<file path="src/rtl/axis_parity_demux_if.sv">
// ---------------------------------------------------------------------------
// axis_parity_demux_if
// One AXI4-Stream link (valid/ready/data/last). The demux uses it three times:
// once as the upstream slave port and once per parity-specific master port.
//   tvalid  beat valid, driven by the master
//   tready  beat accepted on tvalid && tready, driven by the slave
//   tdata   DATA_W payload, driven by the master
//   tlast   last beat of a packet, driven by the master
// ---------------------------------------------------------------------------
interface axis_parity_demux_if #(
    parameter int DATA_W = 8
);
    logic              tvalid;
    logic              tready;
    logic [DATA_W-1:0] tdata;
    logic              tlast;

    modport master (
        output tvalid,
        output tdata,
        output tlast,
        input  tready
    );

    modport slave (
        input  tvalid,
        input  tdata,
        input  tlast,
        output tready
    );
endinterface

</file>
<file path="src/rtl/axis_parity_demux.sv">
// ---------------------------------------------------------------------------
// axis_parity_demux
// AXI4-Stream parity splitter. Each accepted input beat goes to the odd master
// when the XOR of its tdata is 1, otherwise to the even master. Each master has
// its own DEPTH-entry FIFO so the two sinks stall independently; beat order is
// preserved within each stream and tlast travels only with its own beat.
//
// Ports
//   a_clk         rising-edge clock
//   axis_aresetn  asynchronous active-low reset; empties both FIFOs
//   axis_s        slave stream (input beats)
//   axis_m_odd    master stream for odd-parity beats
//   axis_m_even   master stream for even-parity beats
//   level_odd     odd FIFO occupancy, 0..DEPTH
//   level_even    even FIFO occupancy, 0..DEPTH
//   pkt_cnt_odd   tlast beats popped from the odd master, wraps
//   pkt_cnt_even  tlast beats popped from the even master, wraps
// ---------------------------------------------------------------------------

// ---------------------------------------------------------------------------
// axis_parity_demux_fifo
// Per-channel output FIFO with a show-ahead read port and a packet counter.
//   i_push        store {i_last, i_data} on this edge
//   i_ready       downstream ready; a pop happens on o_valid && i_ready
//   o_valid       FIFO not empty
//   o_data/o_last head entry, forced to zero while empty
//   o_level       current occupancy
//   o_level_next  occupancy after the current edge's push/pop
//   o_pkt_cnt     number of popped beats carrying tlast
// ---------------------------------------------------------------------------
module axis_parity_demux_fifo #(
    parameter int DATA_W = 8,
    parameter int DEPTH  = 8,
    parameter int CNT_W  = 16
) (
    input  logic                   a_clk,
    input  logic                   axis_aresetn,
    input  logic                   i_push,
    input  logic [DATA_W-1:0]      i_data,
    input  logic                   i_last,
    input  logic                   i_ready,
    output logic                   o_valid,
    output logic [DATA_W-1:0]      o_data,
    output logic                   o_last,
    output logic [$clog2(DEPTH):0] o_level,
    output logic [$clog2(DEPTH):0] o_level_next,
    output logic [CNT_W-1:0]       o_pkt_cnt
);
    localparam int AW = $clog2(DEPTH);
    localparam int LW = AW + 1;

    // Entry layout: {last, data}
    logic [DATA_W:0]  r_mem [DEPTH];
    logic [LW-1:0]    r_wr_cnt;
    logic [LW-1:0]    r_rd_cnt;
    logic [CNT_W-1:0] r_pkt_cnt;

    logic [AW-1:0]    w_wr_ptr;
    logic [AW-1:0]    w_rd_ptr;
    logic [LW-1:0]    w_level;
    logic             w_empty;
    logic             w_pop;
    logic [DATA_W:0]  w_head;

    // Counters carry one extra bit so full (DEPTH) and empty (0) differ;
    // the pointers are just the low bits and wrap modulo DEPTH.
    assign w_wr_ptr = r_wr_cnt[AW-1:0];
    assign w_rd_ptr = r_rd_cnt[AW-1:0];
    assign w_level  = r_wr_cnt - r_rd_cnt;
    assign w_empty  = (w_level == '0);
    assign w_pop    = !w_empty && i_ready;
    assign w_head   = r_mem[w_rd_ptr];

    assign o_valid      = !w_empty;
    assign o_data       = w_empty ? '0 : w_head[DATA_W-1:0];
    assign o_last       = w_empty ? 1'b0 : w_head[DATA_W];
    assign o_level      = w_level;
    assign o_level_next = w_level + LW'(i_push) - LW'(w_pop);
    assign o_pkt_cnt    = r_pkt_cnt;

    // Storage needs no reset: an entry is only visible once written.
    always_ff @(posedge a_clk) begin
        if (i_push) begin
            r_mem[w_wr_ptr] <= {i_last, i_data};
        end
    end

    always_ff @(posedge a_clk or negedge axis_aresetn) begin
        if (!axis_aresetn) begin
            r_wr_cnt  <= '0;
            r_rd_cnt  <= '0;
            r_pkt_cnt <= '0;
        end else begin
            if (i_push) begin
                r_wr_cnt <= r_wr_cnt + LW'(1);
            end
            if (w_pop) begin
                r_rd_cnt <= r_rd_cnt + LW'(1);
                if (w_head[DATA_W]) begin
                    r_pkt_cnt <= r_pkt_cnt + CNT_W'(1);
                end
            end
        end
    end
endmodule

module axis_parity_demux #(
    parameter int DATA_W = 8,
    parameter int DEPTH  = 8,
    parameter int CNT_W  = 16
) (
    input  logic                   a_clk,
    input  logic                   axis_aresetn,
    axis_parity_demux_if.slave     axis_s,
    axis_parity_demux_if.master    axis_m_odd,
    axis_parity_demux_if.master    axis_m_even,
    output logic [$clog2(DEPTH):0] level_odd,
    output logic [$clog2(DEPTH):0] level_even,
    output logic [CNT_W-1:0]       pkt_cnt_odd,
    output logic [CNT_W-1:0]       pkt_cnt_even
);
    localparam int LW = $clog2(DEPTH) + 1;
    localparam logic [LW-1:0] FULL_LVL = LW'(DEPTH);

    logic          r_s_tready;
    logic          w_parity;
    logic          w_push;
    logic          w_push_odd;
    logic          w_push_even;
    logic [LW-1:0] w_lvl_odd;
    logic [LW-1:0] w_lvl_even;
    logic [LW-1:0] w_lvl_next_odd;
    logic [LW-1:0] w_lvl_next_even;
    logic          w_ready_next;

    assign w_parity    = ^axis_s.tdata;
    assign w_push      = axis_s.tvalid && r_s_tready;
    assign w_push_odd  = w_push && w_parity;
    assign w_push_even = w_push && !w_parity;

    // Ready is registered and depends only on FIFO levels, never on tdata.
    // It drops on the edge that fills either FIFO (next level), and stays low
    // for one more edge after a pop from full (current level), so a same-edge
    // pop never rescues it.
    assign w_ready_next = (w_lvl_next_odd  != FULL_LVL) &&
                          (w_lvl_next_even != FULL_LVL) &&
                          (w_lvl_odd       != FULL_LVL) &&
                          (w_lvl_even      != FULL_LVL);

    always_ff @(posedge a_clk or negedge axis_aresetn) begin
        if (!axis_aresetn) begin
            r_s_tready <= 1'b0;
        end else begin
            r_s_tready <= w_ready_next;
        end
    end

    assign axis_s.tready = r_s_tready;

    axis_parity_demux_fifo #(
        .DATA_W (DATA_W),
        .DEPTH  (DEPTH),
        .CNT_W  (CNT_W)
    ) u_fifo_odd (
        .a_clk        (a_clk),
        .axis_aresetn (axis_aresetn),
        .i_push       (w_push_odd),
        .i_data       (axis_s.tdata),
        .i_last       (axis_s.tlast),
        .i_ready      (axis_m_odd.tready),
        .o_valid      (axis_m_odd.tvalid),
        .o_data       (axis_m_odd.tdata),
        .o_last       (axis_m_odd.tlast),
        .o_level      (w_lvl_odd),
        .o_level_next (w_lvl_next_odd),
        .o_pkt_cnt    (pkt_cnt_odd)
    );

    axis_parity_demux_fifo #(
        .DATA_W (DATA_W),
        .DEPTH  (DEPTH),
        .CNT_W  (CNT_W)
    ) u_fifo_even (
        .a_clk        (a_clk),
        .axis_aresetn (axis_aresetn),
        .i_push       (w_push_even),
        .i_data       (axis_s.tdata),
        .i_last       (axis_s.tlast),
        .i_ready      (axis_m_even.tready),
        .o_valid      (axis_m_even.tvalid),
        .o_data       (axis_m_even.tdata),
        .o_last       (axis_m_even.tlast),
        .o_level      (w_lvl_even),
        .o_level_next (w_lvl_next_even),
        .o_pkt_cnt    (pkt_cnt_even)
    );

    assign level_odd  = w_lvl_odd;
    assign level_even = w_lvl_even;
endmodule

</file>
<file path="src/flat_wrapper.sv">
// flat-port wrapper written by rule: the top's interface ports become plain ports
module axis_parity_demux_flat 
#(
    parameter int DATA_W = 8,
    parameter int DEPTH  = 8,
    parameter int CNT_W  = 16
)
  (a_clk, axis_aresetn, level_odd, level_even, pkt_cnt_odd, pkt_cnt_even, axis_s_tvalid, axis_s_tdata, axis_s_tlast, axis_s_tready, axis_m_odd_tvalid, axis_m_odd_tdata, axis_m_odd_tlast, axis_m_odd_tready, axis_m_even_tvalid, axis_m_even_tdata, axis_m_even_tlast, axis_m_even_tready);
  axis_parity_demux_if #(.DATA_W(DATA_W)) axis_s_i ();
  axis_parity_demux_if #(.DATA_W(DATA_W)) axis_m_odd_i ();
  axis_parity_demux_if #(.DATA_W(DATA_W)) axis_m_even_i ();
  input  logic a_clk;
  input  logic axis_aresetn;
  output logic [$clog2(DEPTH):0] level_odd;
  output logic [$clog2(DEPTH):0] level_even;
  output logic [CNT_W-1:0] pkt_cnt_odd;
  output logic [CNT_W-1:0] pkt_cnt_even;
  input wire logic [$bits(axis_s_i.tvalid)-1:0] axis_s_tvalid;
  input wire logic [$bits(axis_s_i.tdata)-1:0] axis_s_tdata;
  input wire logic [$bits(axis_s_i.tlast)-1:0] axis_s_tlast;
  output wire logic [$bits(axis_s_i.tready)-1:0] axis_s_tready;
  output wire logic [$bits(axis_m_odd_i.tvalid)-1:0] axis_m_odd_tvalid;
  output wire logic [$bits(axis_m_odd_i.tdata)-1:0] axis_m_odd_tdata;
  output wire logic [$bits(axis_m_odd_i.tlast)-1:0] axis_m_odd_tlast;
  input wire logic [$bits(axis_m_odd_i.tready)-1:0] axis_m_odd_tready;
  output wire logic [$bits(axis_m_even_i.tvalid)-1:0] axis_m_even_tvalid;
  output wire logic [$bits(axis_m_even_i.tdata)-1:0] axis_m_even_tdata;
  output wire logic [$bits(axis_m_even_i.tlast)-1:0] axis_m_even_tlast;
  input wire logic [$bits(axis_m_even_i.tready)-1:0] axis_m_even_tready;
  assign axis_s_i.tvalid = axis_s_tvalid;
  assign axis_s_i.tdata = axis_s_tdata;
  assign axis_s_i.tlast = axis_s_tlast;
  assign axis_s_tready = axis_s_i.tready;
  assign axis_m_odd_tvalid = axis_m_odd_i.tvalid;
  assign axis_m_odd_tdata = axis_m_odd_i.tdata;
  assign axis_m_odd_tlast = axis_m_odd_i.tlast;
  assign axis_m_odd_i.tready = axis_m_odd_tready;
  assign axis_m_even_tvalid = axis_m_even_i.tvalid;
  assign axis_m_even_tdata = axis_m_even_i.tdata;
  assign axis_m_even_tlast = axis_m_even_i.tlast;
  assign axis_m_even_i.tready = axis_m_even_tready;
  axis_parity_demux #(.DATA_W(DATA_W), .DEPTH(DEPTH), .CNT_W(CNT_W)) u_core (.a_clk(a_clk), .axis_aresetn(axis_aresetn), .axis_s(axis_s_i), .axis_m_odd(axis_m_odd_i), .axis_m_even(axis_m_even_i), .level_odd(level_odd), .level_even(level_even), .pkt_cnt_odd(pkt_cnt_odd), .pkt_cnt_even(pkt_cnt_even));
endmodule
</file>
<file path="config.mk">
export PLATFORM = asap7
export DESIGN_NAME = axis_parity_demux_flat
export DESIGN_NICKNAME = d
export VERILOG_FILES = /design/src/rtl/axis_parity_demux_if.sv /design/src/rtl/axis_parity_demux.sv /design/src/flat_wrapper.sv
export SDC_FILE = /design/constraint.sdc
export NUM_CORES = 1
export LEC_CHECK = 0
export BUFFER_PORTS_ARGS = -buffer_cell BUFx2_ASAP7_75t_R
export CAP_MARGIN = 20
export CORE_ASPECT_RATIO = 1.5
export CORE_MARGIN = 1.5
export CORE_UTILIZATION = 55
export CORNER = TC
export DETAILED_ROUTE_END_ITERATION = 16
export GPL_ROUTABILITY_DRIVEN = 1
export PLACE_DENSITY = 0.72
export SYNTH_ARGS = -nofsm -noshare
export SYNTH_HDL_FRONTEND = slang
export SYNTH_SLANG_ARGS = --single-unit
</file>
<file path="constraint.sdc">
# times in ps, capacitances in fF
create_clock -name a_clk -period 1616 [get_ports a_clk]
set_clock_uncertainty 15 [all_clocks]
set_input_delay 484.8 -clock a_clk [delete_from_list [all_inputs] [get_ports a_clk]]
set_output_delay 484.8 -clock a_clk [all_outputs]
set_load 1 [all_outputs]
</file>
; ---- Yosys cells after proc, flatten, opt, wreduce, memory -nomap -nowiden
; Memory sizes are Yosys's and may differ from the RTL's.
; Cells that the tools add are included.
[op_classes]
muxes = 8
n_eq_ne = 4
reduce_logical = 16
n_addsub = 12
[ops]
columns = cell, count
row1 = $add A16 B1 Y16 const B, 2
row2 = $add A4 B1 Y4 const B, 4
row3 = $mux W8, 2
row4 = $ne A4 B4 Y1 const B, 4
row5 = $add A4 B1 Y4, 2
row6 = $logic_and A1 B1 Y1, 8
row7 = $logic_not A4 Y1, 2
row8 = $reduce_xor A8 Y1, 1
row9 = $sub A4 B1 Y4, 2
row10 = $sub A4 B4 Y4, 2
row11 = $mux W1, 6
row12 = $reduce_and A2 Y1, 2
row13 = $logic_not A1 Y1, 3
[word_totals]
in_bits = 14
ff_bits = 49
word_cells = 49
mem_count = 2
mem_bits_rw = 144
[mem_list]
columns = memory, depth, width, read_ports, rd_ports_with_merged_regs, write_ports, line
row1 = u_core.u_fifo_even.r_mem, 8, 9, 1, 0, 1, axis_parity_demux.sv:53  ; logic [DATA_W:0] r_mem [DEPTH];
row2 = u_core.u_fifo_odd.r_mem, 8, 9, 1, 0, 1, axis_parity_demux.sv:53

; ---- Depth between registers and ports, before layout
; Gate-level depths: netlist of the first run.
[logic_depth]
ltp_word = 9
mapped_depth = 14

; ---- Hierarchy
; A second synthesis of the first run with hierarchy kept.
[hier_totals]
cells_unflattened = 1126
area_unflattened_um2 = 146.879
[modules_own_cells]
columns = module, cells_per_inst, seq_area_each_um2, instances, area_per_inst_um2
row1 = axis_parity_demux_fifo, 552, 30.093, 2, 72.113
row2 = axis_parity_demux, 22, 0.379, 1, 2.654

; ---- Least setup slack after synthesis of the first run
; Ideal clock, no wire load.
[synth_timing]
kind = reg-to-output
start = register u_core.u_fifo_odd.r_rd_cnt[0]
end = output port axis_m_odd_tlast
n_path_buf = 4
setup_slack_ps = 736.2
arrival_ps = 380.0
stages_incl_launch_ff = 13
required_ps = 1116.2
path_cell_list = DFFASRHQNx1 > BUFx3 > INVx1 > BUFx2 > BUFx2 > AND2x2 > FAx1 > XNOR2x2 > XNOR2x2 > AND3x1 > OAI21x1 > BUFx2 > AND2x2
[synth_via]
elab_chain_cells = 3
elab_cells_between_ends = 4
classes_between = add/sub (1) / mux (1) / reduce/logical (1) / memory (1)
[synth_rtl]
columns = element, line
row1 = start: declaration, axis_parity_demux.sv:55  ; logic [LW-1:0] r_rd_cnt;
row2 = start signal: assignment, axis_parity_demux.sv:98  ; r_rd_cnt <= r_rd_cnt + LW'(1);
row3 = $sub A4 B4 Y4, axis_parity_demux.sv:69  ; assign w_level = r_wr_cnt - r_rd_cnt;
row4 = $logic_not A4 Y1, axis_parity_demux.sv:70  ; assign w_empty = (w_level == '0);
row5 = $mux W1 *, axis_parity_demux.sv:76  ; assign o_last = w_empty ? 1'b0 : w_head[DATA_W];
row6 = end: declaration, flat_wrapper.sv:24  ; output wire logic [$bits(axis_m_odd_i.tlast)-1:0] axis_m_odd_tlast;
; Every way passes the cells marked *; elsewhere a longest branch is shown, timed or not.

; ---- Final worst setup path of the first run
; Same ends and word-level chain as after synthesis.

==> results.md, run 1 <==
- Outcome: finished, final reports clean
- Buffer count from post-CTS setup fixing: 0
- Transition at the pin with the smallest max-transition slack: 231 ps
- DRT iter0 DRCs: 237
- Setup total negative slack: 0 ps
- Hold_sp: u_core.u_fifo_even.o_pkt_cnt[10]
- Length of routed wiring on M2: 962 µm
- Sink of the worst hold path: u_core.u_fifo_even.o_pkt_cnt[10]
- Final Power: 0.000822 W
- Post-synthesis instance area: 144 µm²
- Standard cell core area: 256 µm²
- Synth async-reset ratio: 0.254
- Row count: 72
- Number of unique standard cell types used by synthesis: 38
- Mapped Avg Cell Area: 0.133 µm²
- First-pass GRT wire length: 4.14 mm
- Area growth, synth to finish: 6.06%
- TritonCTS Buffers: 17
- Power per unit of standard cell area: 5380 mW/mm²
- HPWL after detailed placement: 1.72 mm
- Total routing usage reported by global routing: 0.0845
- DRC violations left: 0
- Share of the clock period used by the worst path: 0.692
- Category of the critical setup timing path: flip-flop to primary output
- Initial Utilization: 0.563
- Setup Viol. Count Final: 0
- Headroom to the max-slew limit: 0.280
- Highest routing layer actually used: M5
- Least setup slack across all paths after layout: 499 ps
- CTS Hold Buffers Added: 0
- Worst reg2reg endpoint: u_core.u_fifo_odd.o_pkt_cnt[4]
- Clock network fraction of design power: 0.137
- Instance count after placement with tap cells included: 1261
- Number of cells upsized or downsized after cts: 0
- Number of levels in the clock H-tree: 4
- Leading cell type by number of instances after synthesis: NAND2x1_ASAP7_75t_R
- Number of fill cells: 1371
- Height of the die: 22.8 µm
- Data arrival time of the critical path: 618 ps
- Dominant cell type by area after synthesis: DFFHQNx1_ASAP7_75t_R
- Total via count in the routed design: 9005
- Reg2reg setup slack: 943 ps
- Average detailed-routed wire length per instance: 1.97 µm
- Critical path fanouts, max: 27
- Worst ir drop on vdd: 1.53 mV
- Vias/cell: 6.96
- Number of global-route vias before repair: 8336
- Clock root buffer: BUFx4_ASAP7_75t_R
- Ranking of synthesized cells by instance count: NAND2x1_ASAP7_75t_R (227), OA21x2_ASAP7_75t_R (147), DFFHQNx1_ASAP7_75t_R (144), INVx1_ASAP7_75t_R (123), OA211x2_ASAP7_75t_R (74)
- Master of the slowest instance on the critical path: DFFASRHQNx1_ASAP7_75t_R
- Int Pwr: 0.000535 W
- Clock latency at the later pin of the worst-skew pair: 86 ps
- Maxcap violations: 0
- CTS tree: built
- Total length of routed wires: 2.55 mm
- Synthesis warning total: 1
- Total number of clock tree sinks: 193
- Post-synthesis cell count: 1085
- Part of the Yosys area used for sequential elements: 0.420
- Antenna viol nets, final: 0
- Setup repair after global routing missed its margin: no
- Share of final-layout standard cells stronger than drive strength 1: 0.354
- Sw Ratio: 0.349
- Number of cell instances on the worst register-to-register path: 10
- Type of origin of the critical path: flip-flop
- First drt pass iteration count: 4
- Die area: 370 µm²
- Non-filler instance count after layout: 1293
- Flip-flop and latch count after synthesis: 193
- Wire length on M3: 1.38 mm
- Number of buffers between clock root and the deepest sink: 2
- Worst hold path type: flip-flop to flip-flop
- Combinational Power Share: 0.485
- I/O pin total: 75
- Share of the synthesized area in the top cell type: 0.291
- Count of pins over their slew limit: 0
- M4 wire length: 150 µm
- Post-route core utilization: 0.597
- RD Place Congestion: 0.556
- Critical Path Sink Type: primary output
- Critical Path Max Stage Delay: 138 ps
- Critical Path, Cell by Cell: INVx1 -> AND2x2 -> FAx1 -> XNOR2x2 -> XNOR2x2 -> AND3x1 -> OAI21x1 -> AND2x2 -> BUFx2
- Hold depth: 1
- Startpoint of the worst-slack reg-to-reg timing path: u_core.u_fifo_odd.r_rd_cnt[0]
- Antenna diode count: 0
- Leakage power: 118 nW
- Achievable Freq: 895 MHz
- Pre-CTS setup slack: 583 ps
- Data required time of the critical path: 1116 ps
- Pin count of the biggest net entering global routing: 75
- Post-layout nets: 1152
- Die W: 16.2 µm
- Count of input and output buffers: 74
- Final count of hold timing violations: 0
- Global route total overflow: 0
- Top cells by area, synth: DFFHQNx1_ASAP7_75t_R (29%), NAND2x1_ASAP7_75t_R (14%), DFFASRHQNx1_ASAP7_75t_R (13%)
- Net load switching power: 0.000287 W
- Reg clk slew, reported paths: 17 ps
- Most used flip-flop cell after synthesis: DFFHQNx1_ASAP7_75t_R
- Power share of the sequential group: 0.378
- Fin crit period: 1117 ps
## sequential cells by signal, indices dropped and copies added, names as in the netlist
signal and flops:
u_core.u_fifo_even.r_mem 72, u_core.u_fifo_odd.r_rd_cnt 4, u_core.u_fifo_odd.r_wr_cnt 4, u_core.u_fifo_even.o_pkt_cnt 16
u_core.u_fifo_even.r_wr_cnt 4, u_core.axis_s.tready 1, u_core.u_fifo_odd.o_pkt_cnt 16, u_core.u_fifo_odd.r_mem 72
u_core.u_fifo_even.r_rd_cnt 4
## cell families after synthesis
family                     share of synthesized area
AOI/OAI and AO/OA                              0.189
xor gates and xnor gates                      0.0634
adders and majority gates                    0.00283
buffers and inverters                         0.0981
DFF                                            0.420
other                                       0.000303
and+or+nand+nor                                0.226
## per-layer routing
layer / vias to the layer above / global-route usage
M1: 3569 / -
M2: 5028 / 0.180
M3: 338 / 0.186
M4: 70 / 0.0200
M5: 0 / 0.0206
M6: 0 / 0
M7: - / 0
## worst max path at each step
stage	startpoint	end	cells after the start
floorplan	u_core.u_fifo_odd.r_rd_cnt[0]	axis_m_odd_tlast	12
global placement	u_core.u_fifo_odd.r_rd_cnt[0]	axis_m_odd_tlast	9
detailed placement	u_core.u_fifo_odd.r_rd_cnt[0]	axis_m_odd_tlast	9
CTS	u_core.u_fifo_odd.r_rd_cnt[0]	axis_m_odd_tlast	9
global route	u_core.u_fifo_odd.r_rd_cnt[0]	axis_m_odd_tlast	9
finish	u_core.u_fifo_odd.r_rd_cnt[0]	axis_m_odd_tlast	9
## cell type report
type | instances | area [µm²] | share of cell area
sequential | 193 | 60.6 | 0.396
inverter | 128 | 5.73 | 0.0375
tie | 49 | 2.14 | 0.0140
timing repair buffer | 76 | 5.57 | 0.0364
clock inverter | 7 | 0.569 | 0.00372
multi-input combinational | 671 | 69.4 | 0.454
clock buffer | 25 | 4.71 | 0.0308
tap | 144 | 4.20 | 0.0275
## through the flow
step                      hold slack, ps  cell area (µm²)
after floorplan                     44.4              146
after global placement              47.3              148
after detailed placement            47.2              148
after CTS                           46.7              153
after global routing                48.4              153
final                               46.7              153
## cells in the final DEF (no fill, tap or decap), types with 8 or more instances in the layout
cell and count:
OR5x1_ASAP7_75t_R 8, OA211x2_ASAP7_75t_R 74, DFFASRHQNx1_ASAP7_75t_R 49, OR4x1_ASAP7_75t_R 17, BUFx10_ASAP7_75t_R 18, NOR2x1_ASAP7_75t_R 8
OR3x1_ASAP7_75t_R 58, INVx1_ASAP7_75t_R 124, AND2x2_ASAP7_75t_R 15, NAND2x1_ASAP7_75t_R 227, TIEHIx1_ASAP7_75t_R 49, BUFx2_ASAP7_75t_R 76
OA21x2_ASAP7_75t_R 147, XNOR2x2_ASAP7_75t_R 40, DFFHQNx1_ASAP7_75t_R 144, XNOR2x1_ASAP7_75t_R 11, OAI21x1_ASAP7_75t_R 11, AND3x1_ASAP7_75t_R 20
## worst max-delay path, delay by kind of cell (launching register included)
family,cells,cell delay [ps]
adders and majority gates,1,24
and+or+nand+nor,3,126
buffers and inverters,2,122
AOI/OAI and AO/OA,1,46
DFF,1,138
xor gates and xnor gates,2,74
## power groups by stage
stage,clock network (W),logic (W),registers (W)
detailed placement,0,0.000400,0.000315
finish,0.000112,0.000399,0.000311
global placement,0,0.000397,0.000315
floorplan,0,0.000364,0.000295
global route,0.000118,0.000420,0.000316
CTS,0.000114,0.000402,0.000311
(Power assumes the default switching activity.)
==> run 2, diff against run 1 <==
Settings changed: PLACE_DENSITY 0.72 to 0.75.
Clock period 1616 ps to 939 ps, I/O delays scaled along.
==> run 2 against run 1 <==
  * Die area is the same
  * Final cell count up 0.23%
  * Sequential cell count unchanged
  * Sequential power rose by 68%
  * Worst setup slack lost 410 ps
  * Combinational power rose by 75%
  * Sequential share of layout area down 0.53 points
  * Highest routed layer unchanged
==> results.md, run 2 (synthesized netlist as in run 1, its figures left out) <==
- Critical Path Max Stage Delay: 69 ps (-69 ps)
- Antenna diode count: 0 (unchanged)
- Buffer count from post-CTS setup fixing: 0 (unchanged)
- Category of the critical setup timing path: flip-flop to primary output
- Number of levels in the clock H-tree: 4 (unchanged)
- Pin count of the biggest net entering global routing: 75 (unchanged)
- Reg clk slew, reported paths: 18 ps (+2 ps)
- Number of buffers between clock root and the deepest sink: 2 (unchanged)
- Non-filler instance count after layout: 1296 (+0.23%)
- Pre-CTS setup slack: 190 ps (-393 ps)
- Share of final-layout standard cells stronger than drive strength 1: 0.357 (+0.00255)
- HPWL after detailed placement: 1.70 mm (-1.1%)
- Outcome: finished, final reports clean
- Instance count after placement with tap cells included: 1264 (+0.24%)
- Final count of hold timing violations: 0 (unchanged)
- Standard cell core area: 256 µm² (unchanged)
- Clock root buffer: BUFx4_ASAP7_75t_R
- Launch point of the worst path: u_core.u_fifo_odd.r_rd_cnt[0]
- Data required time of the critical path: 642 ps (-474 ps)
- Setup repair after global routing missed its margin: no
- Leakage power: 120 nW (+2.0%)
- CTS tree: built
- DRT iter0 DRCs: 198 (-16%)
- Hold depth: 1 (unchanged)
- Power per unit of standard cell area: 9330 mW/mm² (+74%)
- Clock latency at the later pin of the worst-skew pair: 88 ps (+2 ps)
- Number of global-route vias before repair: 8144 (-2.3%)
- Type of origin of the critical path: flip-flop
- Least setup slack across all paths after layout: 92.6 ps (-406 ps)
- Critical path fanouts, max: 27 (unchanged)
- Area growth, synth to finish: 7.50%
- I/O pin total: 75 (unchanged)
- Number of cell instances on the worst register-to-register path: 11 (+1)
- Antenna viol nets, final: 0 (unchanged)
- DRC violations left: 0 (unchanged)
- Reg2reg setup slack: 338 ps (-605 ps)
- Worst reg2reg endpoint: u_core.u_fifo_odd.o_pkt_cnt[8]
- Largest regs: u_core.u_fifo_even.r_mem (72), u_core.u_fifo_odd.r_mem (72)
- Count of pins over their slew limit: 0 (unchanged)
- Setup Viol. Count Final: 0 (unchanged)
- Average detailed-routed wire length per instance: 1.92 µm (-2.7%)
- Commonest non-fill, non-tap cell in the layout: NAND2x1_ASAP7_75t_R
- First-pass GRT wire length: 4.03 mm (-2.6%)
- Headroom to the max-slew limit: 0.273 (-0.00646)
- Startpoint of the worst-slack reg-to-reg timing path: u_core.u_fifo_odd.r_rd_cnt[0]
- Sink of the worst hold path: u_core.u_fifo_even.o_pkt_cnt[10]
- Most frequent cells in the layout: NAND2x1_ASAP7_75t_R (227), OA21x2_ASAP7_75t_R (147), DFFHQNx1_ASAP7_75t_R (144)
- Total via count in the routed design: 9024 (+0.21%)
- Global route total overflow: 0 (unchanged)
- Total routing usage reported by global routing: 0.0818 (-0.00271)
- RD Place Congestion: 0.555 (-0.18%)
- Share of the clock period used by the worst path: 0.901
- Die W: 16.2 µm (unchanged)
- CTS Hold Buffers Added: 0 (unchanged)
- Setup total negative slack: 0 ps (unchanged)
- Count of input and output buffers: 74 (unchanged)
- Achievable Freq: 1180 MHz
- Initial Utilization: 0.563 (unchanged)
- Total length of routed wires: 2.49 mm (-2.5%)
- Transition at the pin with the smallest max-transition slack: 233 ps (+2.07 ps)
- Data arrival time of the critical path: 550 ps (-68 ps)
- Gate family responsible for the most delay along the worst path: buffers and inverters
- Maxcap violations: 0 (unchanged)
- Buffering stage count on the worst path with inverters included: 3 (+1)
- Critical Path Sink Type: primary output
- Hold_sp: u_core.u_fifo_even.o_pkt_cnt[10]
- First drt pass iteration count: 4 (unchanged)
- Master of the slowest instance on the critical path: INVx1_ASAP7_75t_R
- Worst ir drop on vdd: 2.91 mV (+91%)
- Worst hold path type: flip-flop to flip-flop
- Vias/cell: 6.96 (about the same)
- Total number of clock tree sinks: 193 (unchanged)
- Post-layout nets: 1155 (+0.26%)
- Number of cells upsized or downsized after cts: 0 (unchanged)
- TritonCTS Buffers: 17 (unchanged)
- Critical Path, Cell by Cell: BUFx3 -> INVx1 -> AND2x2 -> FAx1 -> XNOR2x2 -> XNOR2x2 -> AND3x1 -> OAI21x1 -> AND2x2 -> BUFx2
- Die area: 370 µm² (unchanged)
- Row count: 72 (unchanged)
- Height of the die: 22.8 µm (unchanged)
- Fin crit period: 846 ps
## run 2: changes by cell type in the layout (fill, tap and decap cells not counted)
cell,delta
BUFx24_ASAP7_75t_R,+3
BUFx3_ASAP7_75t_R,+2
BUFx4f_ASAP7_75t_R,-2
CKINVDCx6p67_ASAP7_75t_R,+2
INVx3_ASAP7_75t_R,-2
BUFx10_ASAP7_75t_R,-1
BUFx6f_ASAP7_75t_R,+1
CKINVDCx5p33_ASAP7_75t_R,+1
INVx1_ASAP7_75t_R,-1
INVx2_ASAP7_75t_R,-1
INVx6_ASAP7_75t_R,+1
## run 2: layer usage
layer	global-route usage	routed length [µm]	vias to the layer above
M7	0	0	-
M6	0	0	0
M5	0.0208	65	0
M4	0.0201	181	69
M3	0.172	1290	381
M2	0.184	950	5005
M1	-	-	3569
## run 2: report_power, final
group          switching, W  total [W]  internal (W)
clock             0.0000963   0.000227      0.000131
sequential        0.0000959   0.000521      0.000425
combinational      0.000308   0.000699      0.000391
total              0.000500    0.00145      0.000947
## run 2: layout make-up
type                            instances  area (µm²)
Clock inverter                          7        1.46
Clock buffer                           25        5.58
Tie cell                               49        2.14
Tap cell                              144        4.20
Fill cell                            1360         101
Multi-Input combinational cell        671        69.4
Inverter                              128        5.73
Timing Repair Buffer                   79        5.89
Sequential cell                       193        60.6
## run 2: worst max-delay path by stage
stage / to / cells past startpoint / slack, ps
floorplan: axis_m_odd_tlast / 12 / 262
global placement: axis_m_odd_tlast / 10 / 195
detailed placement: axis_m_odd_tlast / 10 / 190
CTS: axis_m_odd_tlast / 10 / 94
global route: axis_m_odd_tlast / 10 / 70
finish: axis_m_odd_tlast / 10 / 93
## run 2: worst reg2reg max path: stages, from the launching register on
cell and delay, ps:
DFFASRHQNx1_ASAP7_75t_R 55, BUFx3_ASAP7_75t_R 42, INVx1_ASAP7_75t_R 77, AND2x2_ASAP7_75t_R 48
FAx1_ASAP7_75t_R 24, XNOR2x2_ASAP7_75t_R 43, XNOR2x2_ASAP7_75t_R 31, AND3x1_ASAP7_75t_R 34
OAI21x1_ASAP7_75t_R 45, NAND3x1_ASAP7_75t_R 92, OR5x1_ASAP7_75t_R 53, XNOR2x2_ASAP7_75t_R 24
## run 2: through the flow
step	power [W]	utilization	cell area, µm²	hold slack (ps)
6_report	0.00145	0.605	155	48.3
2_1_floorplan	0.00113	-	146	44.4
3_5_place_dp	0.00123	0.578	148	48.8
4_1_cts	0.00145	0.605	155	48.3
5_1_grt	0.00150	0.605	155	50.6
3_3_place_gp	0.00122	0.578	148	46.8
==> run 3, diff against run 2 <==
==> constraint.sdc (replaced) <==
# times in ps, capacitances in fF
create_clock -name a_clk -period 939 [get_ports a_clk]
set_clock_uncertainty 15 [all_clocks]
set_input_delay 0 -clock a_clk [delete_from_list [all_inputs] [get_ports a_clk]]
set_output_delay 0 -clock a_clk [all_outputs]
set_load 1 [all_outputs]
==> run 3 against run 2 <==
  * First-iteration DRC count shrank 3.5%
  * Die area unchanged
  * Clock-buffer cell count decreased by 2
  * Non-clock buffer count rose by 53
  * Utilization rose by 1.4 points
  * Clock power fell by 5%
  * Hold slack worse by 45 ps
  * Via count is 2.6% higher
  * Total power is essentially flat
  * Fmax up 25%
  * Worst setup slack improved by 170 ps
  * Sequential share of layout area is 0.88 points lower
  * Highest routed layer unchanged
==> results.md, run 3 (synthesized netlist as in run 1, its figures left out) <==
- Initial Utilization: 0.563 (unchanged)
- Number of global-route vias before repair: 8474 (+4.1%)
- CTS tree: built
- Setup total negative slack: 0 ps (unchanged)
- I/O pin total: 75 (unchanged)
- Power per unit of standard cell area: 9130 mW/mm² (-2.2%)
- Outcome: finished, final reports clean
- Most used cell, CP: XNOR2x2_ASAP7_75t_R
- Global route total overflow: 0 (unchanged)
- Number of fill cells: 1367 (+0.51%)
- Antenna viol nets, final: 0 (unchanged)
- Master of the slowest instance on the critical path: DFFASRHQNx1_ASAP7_75t_R
- Post-layout nets: 1208 (+4.6%)
- RD Place Congestion: 0.551 (-0.63%)
- Achievable Freq: 1480 MHz (+25%)
- Total length of routed wires: 2.53 mm (+1.6%)
- First-pass GRT wire length: 4.09 mm (+1.6%)
- Type of origin of the critical path: flip-flop
- First drt pass iteration count: 4 (unchanged)
- DRT iter0 DRCs: 191 (-3.5%)
- Worst ir drop on vdd: 2.72 mV (-6.4%)
- Critical path fanouts, max: 27 (unchanged)
- Total routing usage reported by global routing: 0.0829 (+0.00106)
- Clock root buffer: BUFx4_ASAP7_75t_R
- Category of the critical setup timing path: flip-flop to flip-flop
- Vias/cell: 6.86 (-1.4%)
- Standard cell core area: 256 µm² (unchanged)
- Transition at the pin with the smallest max-transition slack: 233 ps (+0.779 ps)
- Clock latency at the later pin of the worst-skew pair: 89 ps (about the same)
- Headroom to the max-slew limit: 0.271 (-0.00243)
- TritonCTS Buffers: 17 (unchanged)
- Total number of clock tree sinks: 193 (unchanged)
- Final count of hold timing violations: 0 (unchanged)
- Instance count after placement with tap cells included: 1262 (-0.16%)
- Setup repair after global routing missed its margin: no
- Number of buffers between clock root and the deepest sink: 2 (unchanged)
- Pin count of the biggest net entering global routing: 76 (+1.3%)
- Critical Path Max Stage Delay: 138 ps (+69 ps)
- Average detailed-routed wire length per instance: 1.88 µm (-2.3%)
- Data arrival time of the critical path: 728 ps (+179 ps)
- Die W: 16.2 µm (unchanged)
- Fin crit period: 676 ps (-171 ps)
- Share of final-layout standard cells stronger than drive strength 1: 0.385 (+0.0283)
- Height of the die: 22.8 µm (unchanged)
- Buffer count from post-CTS setup fixing: 0 (unchanged)
- Count of pins over their slew limit: 0 (unchanged)
- Number of levels in the clock H-tree: 4 (unchanged)
- Final standard cell area without fillers: 159 µm² (+2.3%)
- Largest regs: u_core.u_fifo_even.r_mem (72), u_core.u_fifo_odd.r_mem (72)
- Maxcap violations: 0 (unchanged)
- Standard cell area after detailed placement: 148 µm² (-0.16%)
- Reg clk slew, reported paths: 20 ps (+2 ps)
- Data required time of the critical path: 992 ps (+350 ps)
- Row count: 72 (unchanged)
- Leakage power: 123 nW (+2.5%)
- Setup Viol. Count Final: 0 (unchanged)
- Share of the clock period used by the worst path: 0.719 (-0.182)
- Die area: 370 µm² (unchanged)
- Critical Path, Cell by Cell: INVx1 -> AND2x2 -> FAx1 -> XNOR2x2 -> XNOR2x2 -> AND3x1 -> OAI21x1 -> NAND3x1 -> OR5x1 -> XNOR2x2
- Worst hold path type: input port to flip-flop
- Non-filler instance count after layout: 1349 (+4.1%)
- HPWL after detailed placement: 1.65 mm (-2.6%)
- Number of cells upsized or downsized after cts: 0 (unchanged)
- Most frequent cells in the layout: NAND2x1_ASAP7_75t_R (227), OA21x2_ASAP7_75t_R (147), DFFHQNx1_ASAP7_75t_R (144)
- DRC violations left: 0 (unchanged)
- Count of input and output buffers: 74 (unchanged)
- Total via count in the routed design: 9260 (+2.6%)
- Antenna diode count: 0 (unchanged)
- Commonest non-fill, non-tap cell in the layout: NAND2x1_ASAP7_75t_R
- Area growth, synth to finish: 9.99%
- Critical Path Sink Type: flip-flop
==> run 3: cell count changes in the layout (fill, tap and decap cells not counted), sizes merged <==
cell / change
INV: +1
BUF: +51
CKINVDC: +1
==> run 3: critical path, delay by kind of cell (launching register included) <==
kind / cells / cell delay (ps)
AOI/OAI and AO/OA: 1 / 46
xor gates and xnor gates: 3 / 98
adders and majority gates: 1 / 24
buffers and inverters: 1 / 100
DFF: 1 / 138
and+or+nand+nor: 4 / 227
==> run 3: path summary, 6_finish.rpt <==
check / start / end / slack, ps / depth (start not counted)
max: u_core.u_fifo_odd.r_rd_cnt[0] / u_core.u_fifo_odd.o_pkt_cnt[4] / 263 / 10
min: axis_s_tdata[1] / u_core.u_fifo_even.r_mem[2][1] / 3 / 5
max reg2reg: u_core.u_fifo_odd.r_rd_cnt[0] / u_core.u_fifo_odd.o_pkt_cnt[4] / 263 / 10
max in group asynchronous: axis_aresetn / u_core.u_fifo_even.r_rd_cnt[1] / 837 / 6
min reg2reg: u_core.u_fifo_even.o_pkt_cnt[10] / u_core.u_fifo_even.o_pkt_cnt[10] / 48 / 1
min in group asynchronous: axis_aresetn / u_core.u_fifo_odd.o_pkt_cnt[4] / 10 / 6
==> run 3: where the power goes <==
group	switching (W)	internal, W
sequential	0.000105	0.000425
clock	0.0000955	0.000121
combinational	0.000302	0.000400
==> run 3: cell type report <==
type / count / area [µm²] / share of cell area
multi-input combinational: 671 / 69.4 / 0.438
sequential: 193 / 60.6 / 0.382
timing repair buffer: 132 / 9.67 / 0.0610
inverter: 128 / 5.73 / 0.0361
clock buffer: 23 / 5.12 / 0.0323
tap: 144 / 4.20 / 0.0265
tie: 49 / 2.14 / 0.0135
clock inverter: 9 / 1.74 / 0.0109
==> run 3: stage by stage <==
| step | total power, W | worst slack [ps] | hold slack [ps] | util |
|---|---|---|---|---|
| after detailed placement | 0.00123 | 276 | 23.0 | 0.577 |
| final | 0.00145 | 263 | 3.30 | 0.619 |
| after CTS | 0.00146 | 266 | 2.23 | 0.619 |
| after floorplan | 0.00113 | 467 | -36.2 | - |
| after global placement | 0.00122 | 286 | 21.9 | 0.577 |
| after global routing | 0.00150 | 243 | 2.65 | 0.619 |
==> run 3: per-layer routing <==
metal,vias up,wire (µm),track usage
M5,0,56,0.0198
M6,0,0,0
M7,-,0,0
M3,369,1340,0.178
M2,5150,952,0.183
M4,63,177,0.0199
M1,3678,-,-
==> run 3: what timing repair did <==
| action | 4_1_cts | 5_1_grt |
|---|---|---|
| hold buffers | 55 | 0 |
| endpoints found under the setup margin | 0 | 0 |
| hold endpoints to repair | 214 | 0 |
